`src/rtl/nibble_serial_adder_ctrl_pkg.sv`:
```
// Shared definitions for the nibble-serial adder: FSM state encoding,
// slice width and the default operand size in nibbles.
package add_pkg;
  localparam int SLICE_W     = 4;
  localparam int NIBBLES_DEF = 4;
  localparam int STATE_W     = 2;

  typedef enum logic [STATE_W-1:0] {
    IDLE = 2'd0,
    RUN  = 2'd1,
    DONE = 2'd2
  } state_e;
endpackage

```
`src/rtl/nibble_serial_adder_ctrl_add4.sv`:
```
// Combinational 4-bit adder slice shared by every nibble of the wide add.
module nibble_add4 (
  input  logic [3:0] a,
  input  logic [3:0] b,
  input  logic       ci,
  output logic [3:0] s,
  output logic       co
);
  assign {co, s} = {1'b0, a} + {1'b0, b} + {4'b0000, ci};
endmodule

```
`src/rtl/nibble_serial_adder_ctrl.sv`:
```
// Wide adder sequencer: one 4-bit slice processes a nibble per clock, LSB first,
// with the inter-nibble carry held in a register.
module nibble_serial_adder_ctrl
  import add_pkg::*;
#(
  parameter  int NIBBLES = NIBBLES_DEF,
  localparam int W       = SLICE_W * NIBBLES,
  localparam int CNT_W   = $clog2(NIBBLES)
) (
  input  logic         clk,
  input  logic         rst,
  input  logic         start,
  input  logic [W-1:0] a,
  input  logic [W-1:0] b,
  input  logic         cin,
  output logic         busy,
  output logic         done,
  output logic [W-1:0] sum,
  output logic         cout
);

  localparam logic [CNT_W-1:0] LAST_NIB = CNT_W'(NIBBLES - 1);

  state_e               state_q;
  logic [W-1:0]         a_sh_q;
  logic [W-1:0]         b_sh_q;
  logic                 carry_q;
  logic [CNT_W-1:0]     cnt_q;
  logic [W-1:0]         sum_q;
  logic                 cout_q;

  logic [SLICE_W-1:0]   nib_d;
  logic                 slice_co_d;

  nibble_add4 u_slice (
    .a  (a_sh_q[SLICE_W-1:0]),
    .b  (b_sh_q[SLICE_W-1:0]),
    .ci (carry_q),
    .s  (nib_d),
    .co (slice_co_d)
  );

  always_ff @(posedge clk or posedge rst) begin
    if (rst) begin
      state_q <= IDLE;
      a_sh_q  <= '0;
      b_sh_q  <= '0;
      carry_q <= 1'b0;
      cnt_q   <= '0;
      sum_q   <= '0;
      cout_q  <= 1'b0;
    end else begin
      case (state_q)
        IDLE, DONE: begin
          if (start) begin
            a_sh_q  <= a;
            b_sh_q  <= b;
            carry_q <= cin;
            cnt_q   <= '0;
            sum_q   <= '0;
            cout_q  <= 1'b0;
            state_q <= RUN;
          end else begin
            state_q <= IDLE;
          end
        end
        RUN: begin
          // Result nibbles enter at the MSB end so the LSB nibble lands at [3:0] last.
          sum_q   <= {nib_d, sum_q[W-1:SLICE_W]};
          carry_q <= slice_co_d;
          a_sh_q  <= {{SLICE_W{1'b0}}, a_sh_q[W-1:SLICE_W]};
          b_sh_q  <= {{SLICE_W{1'b0}}, b_sh_q[W-1:SLICE_W]};
          cnt_q   <= cnt_q + CNT_W'(1);
          if (cnt_q == LAST_NIB) begin
            cout_q  <= slice_co_d;
            state_q <= DONE;
          end
        end
        default: state_q <= IDLE;
      endcase
    end
  end

  assign busy = (state_q == RUN);
  assign done = (state_q == DONE);
  assign sum  = sum_q;
  assign cout = cout_q;

endmodule

```
`config.mk`:
```
export PLATFORM = asap7
export DESIGN_NAME = nibble_serial_adder_ctrl
export DESIGN_NICKNAME = d
export VERILOG_FILES = /design/src/rtl/nibble_serial_adder_ctrl_pkg.sv /design/src/rtl/nibble_serial_adder_ctrl_add4.sv /design/src/rtl/nibble_serial_adder_ctrl.sv
export SDC_FILE = /design/constraint.sdc
export NUM_CORES = 1
export LEC_CHECK = 0
export BUFFER_PORTS_ARGS = -buffer_cell BUFx2_ASAP7_75t_R
export CAP_MARGIN = 10
export CORE_MARGIN = 1
export CORE_UTILIZATION = 52
export CORNER = TC
export CTS_BUF_LIST = BUFx4_ASAP7_75t_R
export CTS_CLUSTER_DIAMETER = 30
export DETAILED_ROUTE_END_ITERATION = 16
export GPL_TIMING_DRIVEN = 0
export HOLD_SLACK_MARGIN = 6.0
export PLACE_DENSITY = 0.86
export RECOVER_POWER = 50
export SLEW_MARGIN = 10
export SYNTH_ARGS = -nofsm -noshare
export SYNTH_HDL_FRONTEND = slang
export SYNTH_SLANG_ARGS = --single-unit
```
`constraint.sdc`:
```
# times in ps, capacitances in fF
create_clock -name clk -period 240 [get_ports clk]
set_input_delay 12 -clock clk [delete_from_list [all_inputs] [get_ports clk]]
set_output_delay 12 -clock clk [all_outputs]
set_load 5 [all_outputs]
```
==> metrics.txt, run 1 <==
GRT overflow=0; Hold Fails Final Rpt=0; Clock Sinks=between 50 and 60; Synth Warn #=1; CP Data Arrival Time=333 ps; status=finished with violations; fin. max-slew vios=0; Critical Path Fanout Max=2; FP Rows=30; RSZ-0062 raised after global routing=true; highest metal used=M5; pin count of the biggest net entering global routing=29; Initial Utilization=54.37%; routability cong.=0.5526; DRC=0; Critical Path RT=294 ps; Post-Syn Area=36.86 um^2; placed cell areas=between 40 and 50 um^2; power per cell area=28,180 nW/um^2; CP endpoint kind=flip-flop; core area=67.80 um^2; P_leak=about 0.036 uW; I/O pin cnt=55; fin crit share=116.1%; fin area=52.42 um^2; WL/cell=between 1.5 and 2 um; Top Family by Delay on Critical Path=XOR/XNOR gates; wire length on M3=456 um; Final Setup Violations=4; Final min period=278.7 ps; Post-Syn Instances=between 200 and 250; area grow syn2layout=42.21%; Critical Setup Path Class=reg -> reg; first-pass GRT wire length=1359 um; Worst path slowest cell=DFFASRHQNx1; wirelength, routed=880 um; syn_area_per_cell=0.1645 um^2; Clk Latency, worst-skew pair=between 50 and 60 ps; flop and latch count out of synthesis=54; worst min path class=in -> reg; maximum VDD drop=8.503 mV; layout cell share with drive strength beyond 1=50.36%; clock skew=between 4 and 5 ps; via count=3,137; Buf+Inv Stages, Crit Path=2; Worst path max stage delay=67 ps; CP cell instances=INVx1, FAx1, INVx1, FAx1, XOR2x2, XNOR2x2, AO32x2; failing checks=setup timing; clock buffer count from CTS=5; Max Fclk=roughly 3600 MHz; Setup WS post-layout=-38.66 ps; CTS H-Tree Depth=2; ANT cells=0; sequential-to-total area share from yosys stat=55.54%; I/O Buffers=54; CTS tree=done; clock transition at the registers of the reported paths=between 20 and 30 ps; WL M2=250 um; max_cap viols=0; CP startpoint kind=flip-flop; DP Wirelength=552.9 um; Final ANT Viol Nets=0; WL M4=127 um; Slew HR=61.01%; chip width=10.42 um; die height=10.42 um; Final nets=459; GRT Util Overall=9.720%; First-pass DRT Iterations=4; Clock Tree Buf Depth=2; vias in the first global route=2,921; Post-Place Setup Slack=-31.39 ps; Fin Hold WS=about 7.4 ps; Setup TNS=-111.9 ps; CTS Root Buffer Type=BUFx4; vias per inst=6.522; die area=108.6 um^2; Distinct cells, synth=29; DRC violation total after the first TritonRoute iteration=97; Worst-Margin Slew=about 120 ps
## where the power goes
group / internal [uW] / switching (uW) / total, uW
Sequential: 410 / 59.5 / 469
Combinational: 447 / 434 / 881
Clock: 47.5 / 79.8 / 127
Total: 904 / 573 / 1480
## layout by cell type, fill, tap and decap left out, types with 4 or more instances in the layout
cell type / netlist / final
MAJx2: 4 / 4
TIEHIx1: 1 / 54
BUFx4: 0 / 6
AO221x1: 4 / 4
AO21x1: 11 / 10
BUFx12f: 3 / 5
DFFASRHQNx1: 54 / 54
NOR2x1: 7 / 7
AO21x2: 13 / 14
BUFx6f: 4 / 6
AO32x1: 22 / 22
AO32x2: 20 / 20
BUFx2: 6 / 126
BUFx3: 3 / 15
INVx1: 51 / 48
## final timing paths
path,slack [ps],end,startpoint,cells past startpoint
worst max-delay path,-39,sum[14]$_DFFE_PP0P_,carry_q$_DFFE_PP0P_,7
worst min-delay path,7,a_sh_q[2]$_DFFE_PP0P_,a[2],4
worst max register to register,-39,sum[14]$_DFFE_PP0P_,carry_q$_DFFE_PP0P_,7
worst min register to register,56,sum[13]$_DFFE_PP0P_,sum[13]$_DFFE_PP0P_,1
max in group asynchronous,84,a_sh_q[0]$_DFFE_PP0P_,rst,7
min in group asynchronous,37,b_sh_q[9]$_DFFE_PP0P_,rst,6
## area by class of cell
cell class	count	area (um^2)
Sequential cell	54	20.47
Fill cell	279	15.38
Multi-Input combinational cell	99	11.75
Timing Repair Buffer	137	10.56
Inverter	53	2.464
Buffer	17	2.362
Tie cell	54	2.362
Tap cell	60	1.750
Clock buffer	6	0.6124
Clock inverter	1	0.08748
## cells by family after synthesis
logic type / count (synthesis) / share of synthesized area (%)
xor+xnor: 4 / 1.741
simple gates: 13 / 3.560
fa+ha+maj: 6 / 2.532
flops: 54 / 55.54
buf+inv: 70 / 12.50
other cells: 1 / 0.1187
compound gates: 76 / 24.01
## metrics by stage
stage                     util (%)  cells  power, uW
final                        77.31    481       1477
after global routing         77.31    481       1520
after CTS                    75.85    468       1407
after detailed placement     67.16    393       1244
after global placement       66.19    391       1228
after floorplan                  -    277       1117
## what timing repair did
action / in CTS / in global routing
resized for setup: 7 / 8
pin swaps: 6 / 2
setup endpoints to repair: 6 / 13
setup buffers: 3 / 10
hold buffers: 65 / 3
hold endpoints to repair: 87 / 4
## sequential cells by signal, indices dropped and copies added (netlist names)
register / flops
sum: 16
carry_q: 1
state_q: 2
cout: 1
cnt_q: 2
a_sh_q: 16
b_sh_q: 16
## per-layer routing
metal  GRT usage (%)  vias to the layer above
M7                 0                        -
M6                 0                        0
M5             3.689                        0
M4             2.772                       43
M3             20.37                      334
M2             20.70                     1647
M1                 -                     1113
## worst register-to-register path, stage by stage, from the launching register on
cell	delay, ps
DFFASRHQNx1	67
INVx1	21
FAx1	25
INVx1	19
FAx1	31
XOR2x2	44
XNOR2x2	34
AO32x2	34
## synth_stat cells (all sizes together)
library cell / count / share of area (%)
INV: 53 / 6.6
AO21: 24 / 6.2
XOR2: 2 / 0.87
BUF: 17 / 5.9
TIEHI: 1 / 0.12
OA211: 1 / 0.32
MAJ: 4 / 1.4
AND2: 1 / 0.40
OAI22: 3 / 1.2
NAND2: 3 / 0.87
NOR2: 8 / 2.1
OR3: 1 / 0.24
FA: 2 / 1.1
XNOR2: 2 / 0.87
OAI21: 1 / 0.32
AO221: 4 / 1.6
AOI21: 1 / 0.32
DFFASRHQN: 54 / 56
AO32: 42 / 14
Power figures use the tool's default switching activity.
==> run 2, diff against run 1 <==
- PLACE_DENSITY: 0.86 -> 0.81
==> metrics.txt, run 2 (same netlist as run 1, synthesis figures left out) <==
status=finished with violations; failing checks=setup timing; end point of the critical path=sum[14]$_DFFE_PP0P_; via count=3,069 (-2.2%); Levels on crit path=7 (unchanged); Clock Tree Buf Depth=2 (unchanged); CTS Root Buffer Type=BUFx4; max_cap viols=0 (unchanged); Top Family by Delay on Critical Path=flip-flops; Critical Path Fanout Max=2 (unchanged); Final ANT Viol Nets=0 (unchanged); reg2reg setup slack=-32 ps (+7 ps); layout cell share with drive strength beyond 1=50.70% (+0.35 points); power per cell area=27,830 nW/um^2 (-1.2%); CP startpoint kind=flip-flop; Buf+Inv Stages, Crit Path=2 (unchanged); CTS H-Tree Depth=2 (unchanged); Worst path max stage delay=68 ps (about the same); R2R cell count=7 (unchanged); clock skew=4.600 ps (+0.2694 ps); Setup TNS=-88.14 ps (+23.79 ps); Worst path slowest cell=DFFASRHQNx1; most common cell after layout, fill and taps aside=BUFx2; fin area=52.55 um^2 (+0.25%); Hold Fails Final Rpt=0 (unchanged); maximum VDD drop=7.846 mV (-7.7%); Total Power=1462 uW (-0.99%); I/O Buffers=54 (unchanged); Initial Utilization=54.37% (unchanged); wirelength, routed=897 um (+1.9%); Final Setup Violations=4 (unchanged); Final nets=463 (+0.87%); most used cell along the critical path=FAx1; clock transition at the registers of the reported paths=28 ps (about the same); chip width=10.42 um (unchanged); GRT overflow=0 (unchanged); routability cong.=0.5673 (+2.7%); pin count of the biggest net entering global routing=26 (-10%); most frequent cells in the layout=BUFx2, DFFASRHQNx1, TIEHIx1, INVx1, AO32x1; Fin Hold WS=6.761 ps (-0.6518 ps); ANT cells=0 (unchanged); DRC=0 (unchanged); vias in the first global route=2,924 (+0.10%); clock buffer count from CTS=5 (unchanged); core area=67.80 um^2 (unchanged); Slew HR=64.05% (+3.0 points); CTS tree=done; Final min period=271.9 ps (-6.728 ps); GRT Util Overall=10.25% (+0.53 points); Critical Setup Path Class=reg -> reg; I/O pin cnt=55 (unchanged); Max Fclk=3677 MHz (+2.5%); P_leak=0.03561 uW (-0.52%); wire length on M3=495 um (+8.6%); fin crit share=113.3% (-2.8 points); worst flop-to-flop path endpoint=sum[14]$_DFFE_PP0P_; First-pass DRT Iterations=4 (unchanged); r2r startpoint=carry_q$_DFFE_PP0P_; WL M2=270 um (+8.0%); Clk Latency, worst-skew pair=60 ps (about the same); Worst-Margin Slew=115.0 ps (-9.755 ps); first-pass GRT wire length=1407 um (+3.5%); Critical Path RT=283 ps (-11 ps); Post-Place Setup Slack=-31.46 ps (-0.07400 ps); fin. max-slew vios=0 (unchanged); CP endpoint kind=flip-flop; CP Data Arrival Time=315 ps (-18 ps); area grow syn2layout=42.56%; vias per inst=6.315 (-3.2%); WL/cell=1.846 um (+0.88%); WL M4=93 um (-27%); Setup WS post-layout=-31.93 ps (+6.728 ps); Clock Sinks=54 (unchanged); RSZ-0062 raised after global routing=true; CP cell instances=INVx2, FAx1, INVx1, FAx1, XOR2x2, XNOR2x2, AO32x2; FP Rows=30 (unchanged); die area=108.6 um^2 (unchanged); DRC violation total after the first TritonRoute iteration=89 (-8.2%); die height=10.42 um (unchanged); worst min path class=in -> reg; DP Wirelength=552.8 um (about the same); placed cell areas=45.48 um^2 (-0.13%); crit path from=carry_q$_DFFE_PP0P_
[run 2: cell types whose count changed in the layout (fill, tap and decap cells not counted)]
cell     before  now
BUFx4f        2    1
BUFx3        15   14
BUFx2       126  132
INVx2         3    5
INVx4         1    0
INVx5         0    1
BUFx6f        6    7
AO21x2       14   13
BUFx4         6    5
AO21x1       10   11
BUFx12f       5    4
[run 2: what timing repair did]
| action | in CTS | in global routing |
|---|---|---|
| endpoints found under the setup margin | 6 | 18 |
| resized for setup | 7 | 7 |
| pin swaps | 6 | 2 |
| endpoints found under the hold margin | 87 | 4 |
| gates cloned | 0 | 0 |
| hold buffers | 70 | 4 |
| setup buffers | 3 | 8 |
[run 2: worst min-delay path by stage]
| stage | startpoint | end | slack [ps] | cells past startpoint |
|---|---|---|---|---|
| after floorplan | a[2] | a_sh_q[2]$_DFFE_PP0P_ | 23 | 1 |
| after global placement | a[3] | a_sh_q[3]$_DFFE_PP0P_ | 40 | 2 |
| after detailed placement | rst | b_sh_q[13]$_DFFE_PP0P_ | 24 | 2 |
| after CTS | b[1] | b_sh_q[1]$_DFFE_PP0P_ | 6 | 4 |
| after global routing | a[2] | a_sh_q[2]$_DFFE_PP0P_ | 7 | 4 |
| final | cin | carry_q$_DFFE_PP0P_ | 7 | 5 |
[run 2: tightest hold or removal path: cells and delay by family]
family,cells,cell delay (ps)
buffers and inverters,2,32
AOI/OAI and AO/OA,2,30
and+or+nand+nor,1,10
[run 2: layout make-up]
cell class,instances,area [um^2]
inverter,53,2.464
clock inverter,3,0.2187
multi-input combinational,99,11.74
fill,313,15.25
buffer,17,2.333
tap,60,1.750
clock buffer,5,0.5103
timing repair buffer,141,10.70
sequential,54,20.47
tie,54,2.362
[run 2: stage by stage]
stage / std cells / utilization, %
6_report: 486 / 77.51
5_1_grt: 486 / 77.51
4_1_cts: 474 / 76.30
3_5_place_dp: 393 / 67.08
3_3_place_gp: 391 / 66.19
2_1_floorplan: 277 / -
[run 2: report_power, final]
| group | leakage (uW) | internal [uW] | total (uW) | switching [uW] |
|---|---|---|---|---|
| registers | 0.00882 | 409 | 469 | 60.0 |
| logic | 0.0260 | 434 | 864 | 430 |
| clock network | 0.000827 | 43.0 | 130 | 86.5 |
[run 2: routing by layer]
| layer | GRT usage (%) | share of wire (%) |
|---|---|---|
| M2 | 21.04 | 30 |
| M3 | 22.56 | 55 |
| M4 | 2.587 | 10 |
| M5 | 3.689 | 4.2 |
| M6 | 0 | 0 |
| M7 | 0 | 0 |
==> run 3, diff against run 2 <==
- clock period: 240 -> 230 ps (I/O delays scaled with it)
==> metrics.txt, run 3 (same netlist as run 1, synthesis figures left out) <==
vias in the first global route=2,982 (+2.0%); most used cell along the critical path=FAx1; CP startpoint kind=flip-flop; DRC violation total after the first TritonRoute iteration=78 (-12%); Fin Hold WS=7.943 ps (+1.182 ps); die height=10.42 um (unchanged); Hold Path Sink=b_sh_q[2]$_DFFE_PP0P_; Slew HR=68.81% (+4.8 points); NetSw=621.0 uW (+7.8%); I/O Buffers=54 (unchanged); chip width=10.42 um (unchanged); part of the power in registers=31.0% (-1.1 points); Clock Tree Buf Depth=2 (unchanged); post-route non-filler standard cell count=491 (+1.0%); hold_sp=b[2]; Worst path max stage delay=69 ps (+2 ps); part of the power in the clock network=8.1% (-0.8 points); hold path cells=4 (-1); R2R cell count=7 (unchanged); Worst-Margin Slew=99.81 ps (-15.22 ps); CP cell instances=INVx2, FAx1, INVx1, FAx1, XOR2x2, XNOR2x2, AO32x2; CTS H-Tree Depth=2 (unchanged); fin. max-slew vios=0 (unchanged); P_leak=0.03800 uW (+6.7%); Post-Place Setup Slack=-42.00 ps (-10.53 ps); Initial Utilization=54.37% (unchanged); switch share=39.08% (-0.31 points); routability cong.=0.5540 (-2.3%); Critical Path RT=272 ps (-11 ps); Clock Sinks=54 (unchanged); power per cell area=29,430 nW/um^2 (+5.8%); most common cell after layout, fill and taps aside=BUFx2; CTS tree=done; max_cap viols=0 (unchanged); GRT overflow=0 (unchanged); Final Setup Violations=21 (+17); vias per inst=6.330 (+0.24%); first-pass GRT wire length=1446 um (+2.8%); clock buffer count from CTS=5 (unchanged); most frequent cells in the layout=BUFx2, DFFASRHQNx1, TIEHIx1, INVx1, AO32x1; I/O pin cnt=55 (unchanged); Critical Setup Path Class=reg -> reg; DRC=0 (unchanged); GRT Util Overall=10.48% (+0.23 points); CTS Root Buffer Type=BUFx4; die area=108.6 um^2 (unchanged); status=finished with violations; core area=67.80 um^2 (unchanged); Int Power=968.1 uW (+9.2%); RSZ-0062 raised after global routing=true; wirelength, routed=928 um (+3.5%); fin crit share=122.8% (+9.5 points); Hold Fails Final Rpt=0 (unchanged); Critical Path Fanout Max=2 (unchanged); Final nets=469 (+1.3%); ANT cells=0 (unchanged); clock transition at the registers of the reported paths=28 ps (about the same); worst flop-to-flop path endpoint=sum[14]$_DFFE_PP0P_; Setup WS post-layout=-52.38 ps (-20.45 ps); r2r startpoint=carry_q$_DFFE_PP0P_; failing checks=setup timing; Final ANT Viol Nets=0 (unchanged); fin area=53.99 um^2 (+2.7%); Buf+Inv Stages, Crit Path=2 (unchanged); placed cell areas=45.39 um^2 (-0.19%); worst min path class=in -> reg; Worst path slowest cell=DFFASRHQNx1; pin count of the biggest net entering global routing=23 (-12%); layout cell share with drive strength beyond 1=52.44% (+1.7 points); Max Fclk=3541 MHz (-3.7%); CP Data Arrival Time=325 ps (+10 ps); WL/cell=1.890 um (+2.4%); Clk Latency, worst-skew pair=59 ps (about the same); reg2reg setup slack=-52 ps (-20 ps); First-pass DRT Iterations=4 (unchanged); Core Util, Final=79.63% (+2.1 points); combinational share of power=60.9% (+1.8 points); via count=3,108 (+1.3%); area grow syn2layout=46.48%; maximum VDD drop=9.916 mV (+26%); placed instance count=393 (unchanged); FP Rows=30 (unchanged); Top Family by Delay on Critical Path=flip-flops; clock skew=4.364 ps (-0.2363 ps); CP endpoint kind=flip-flop; Levels on crit path=7 (unchanged); DP Wirelength=565.3 um (+2.3%); Final min period=282.4 ps (+10.45 ps)
run 3: cell types whose count changed in the layout (fill, tap and decap cells not counted), sizes merged:
| cell | before | now |
|---|---|---|
| BUF | 163 | 169 |
| INV | 56 | 55 |
run 3: worst register-to-register path: stages (launching register included):
cell and delay, ps:
DFFASRHQNx1 69, INVx2 14, FAx1 31, INVx1 23, FAx1 38, XOR2x2 36
XNOR2x2 29, AO32x2 27
run 3: power by group through the flow:
| stage | registers [uW] | clock network [uW] | logic (uW) |
|---|---|---|---|
| 6_report | 492 | 129 | 969 |
| 5_1_grt | 498 | 136 | 1000 |
| 4_1_cts | 486 | 128 | 888 |
| 3_5_place_dp | 495 | 0 | 802 |
| 3_3_place_gp | 492 | 0 | 788 |
| 2_1_floorplan | 487 | 0 | 677 |
run 3: layout make-up:
cell class | count | area, um^2
clock buffers | 5 | 0.5103
fillers | 290 | 13.81
clock inverters | 2 | 0.1312
repair buffers | 147 | 11.75
well taps | 60 | 1.750
tie cells | 54 | 2.362
inverters | 53 | 2.464
plain buffers | 17 | 2.566
flip-flops and latches | 54 | 20.47
multi-input cells | 99 | 11.98
run 3: repair_timing:
action | CTS | global route
setup buffers | 9 | 5
setup endpoints to repair | 35 | 42
gates resized for setup | 13 | 24
hold buffers | 71 | 3
endpoints found under the hold margin | 68 | 3
gates cloned | 1 | 3
pin swaps | 3 | 38
run 3: per-layer routing:
metal  global-route usage [%]  vias up  wire length [um]
M5                      3.574        0                44
M4                      2.180       47               123
M3                      23.21      305               492
M2                      21.93     1624               267
M7                          0        -                 0
M6                          0        0                 0
M1                          -     1132                 -
run 3: stage by stage:
stage / total power, uW / TNS, ps
6_report: 1589 / -195.6
5_1_grt: 1635 / -376.5
4_1_cts: 1503 / -121.0
3_5_place_dp: 1297 / -112.1
3_3_place_gp: 1280 / -87.95
2_1_floorplan: 1165 / -52.33
run 3: worst max path at each step:
stage / from / end / slack, ps
2_1_floorplan: b_sh_q[0]$_DFFE_PP0P_ / sum[14]$_DFFE_PP0P_ / -27
3_3_place_gp: carry_q$_DFFE_PP0P_ / sum[14]$_DFFE_PP0P_ / -36
3_5_place_dp: carry_q$_DFFE_PP0P_ / sum[14]$_DFFE_PP0P_ / -42
4_1_cts: carry_q$_DFFE_PP0P_ / sum[14]$_DFFE_PP0P_ / -42
5_1_grt: carry_q$_DFFE_PP0P_ / sum[14]$_DFFE_PP0P_ / -54
6_report: carry_q$_DFFE_PP0P_ / sum[14]$_DFFE_PP0P_ / -52
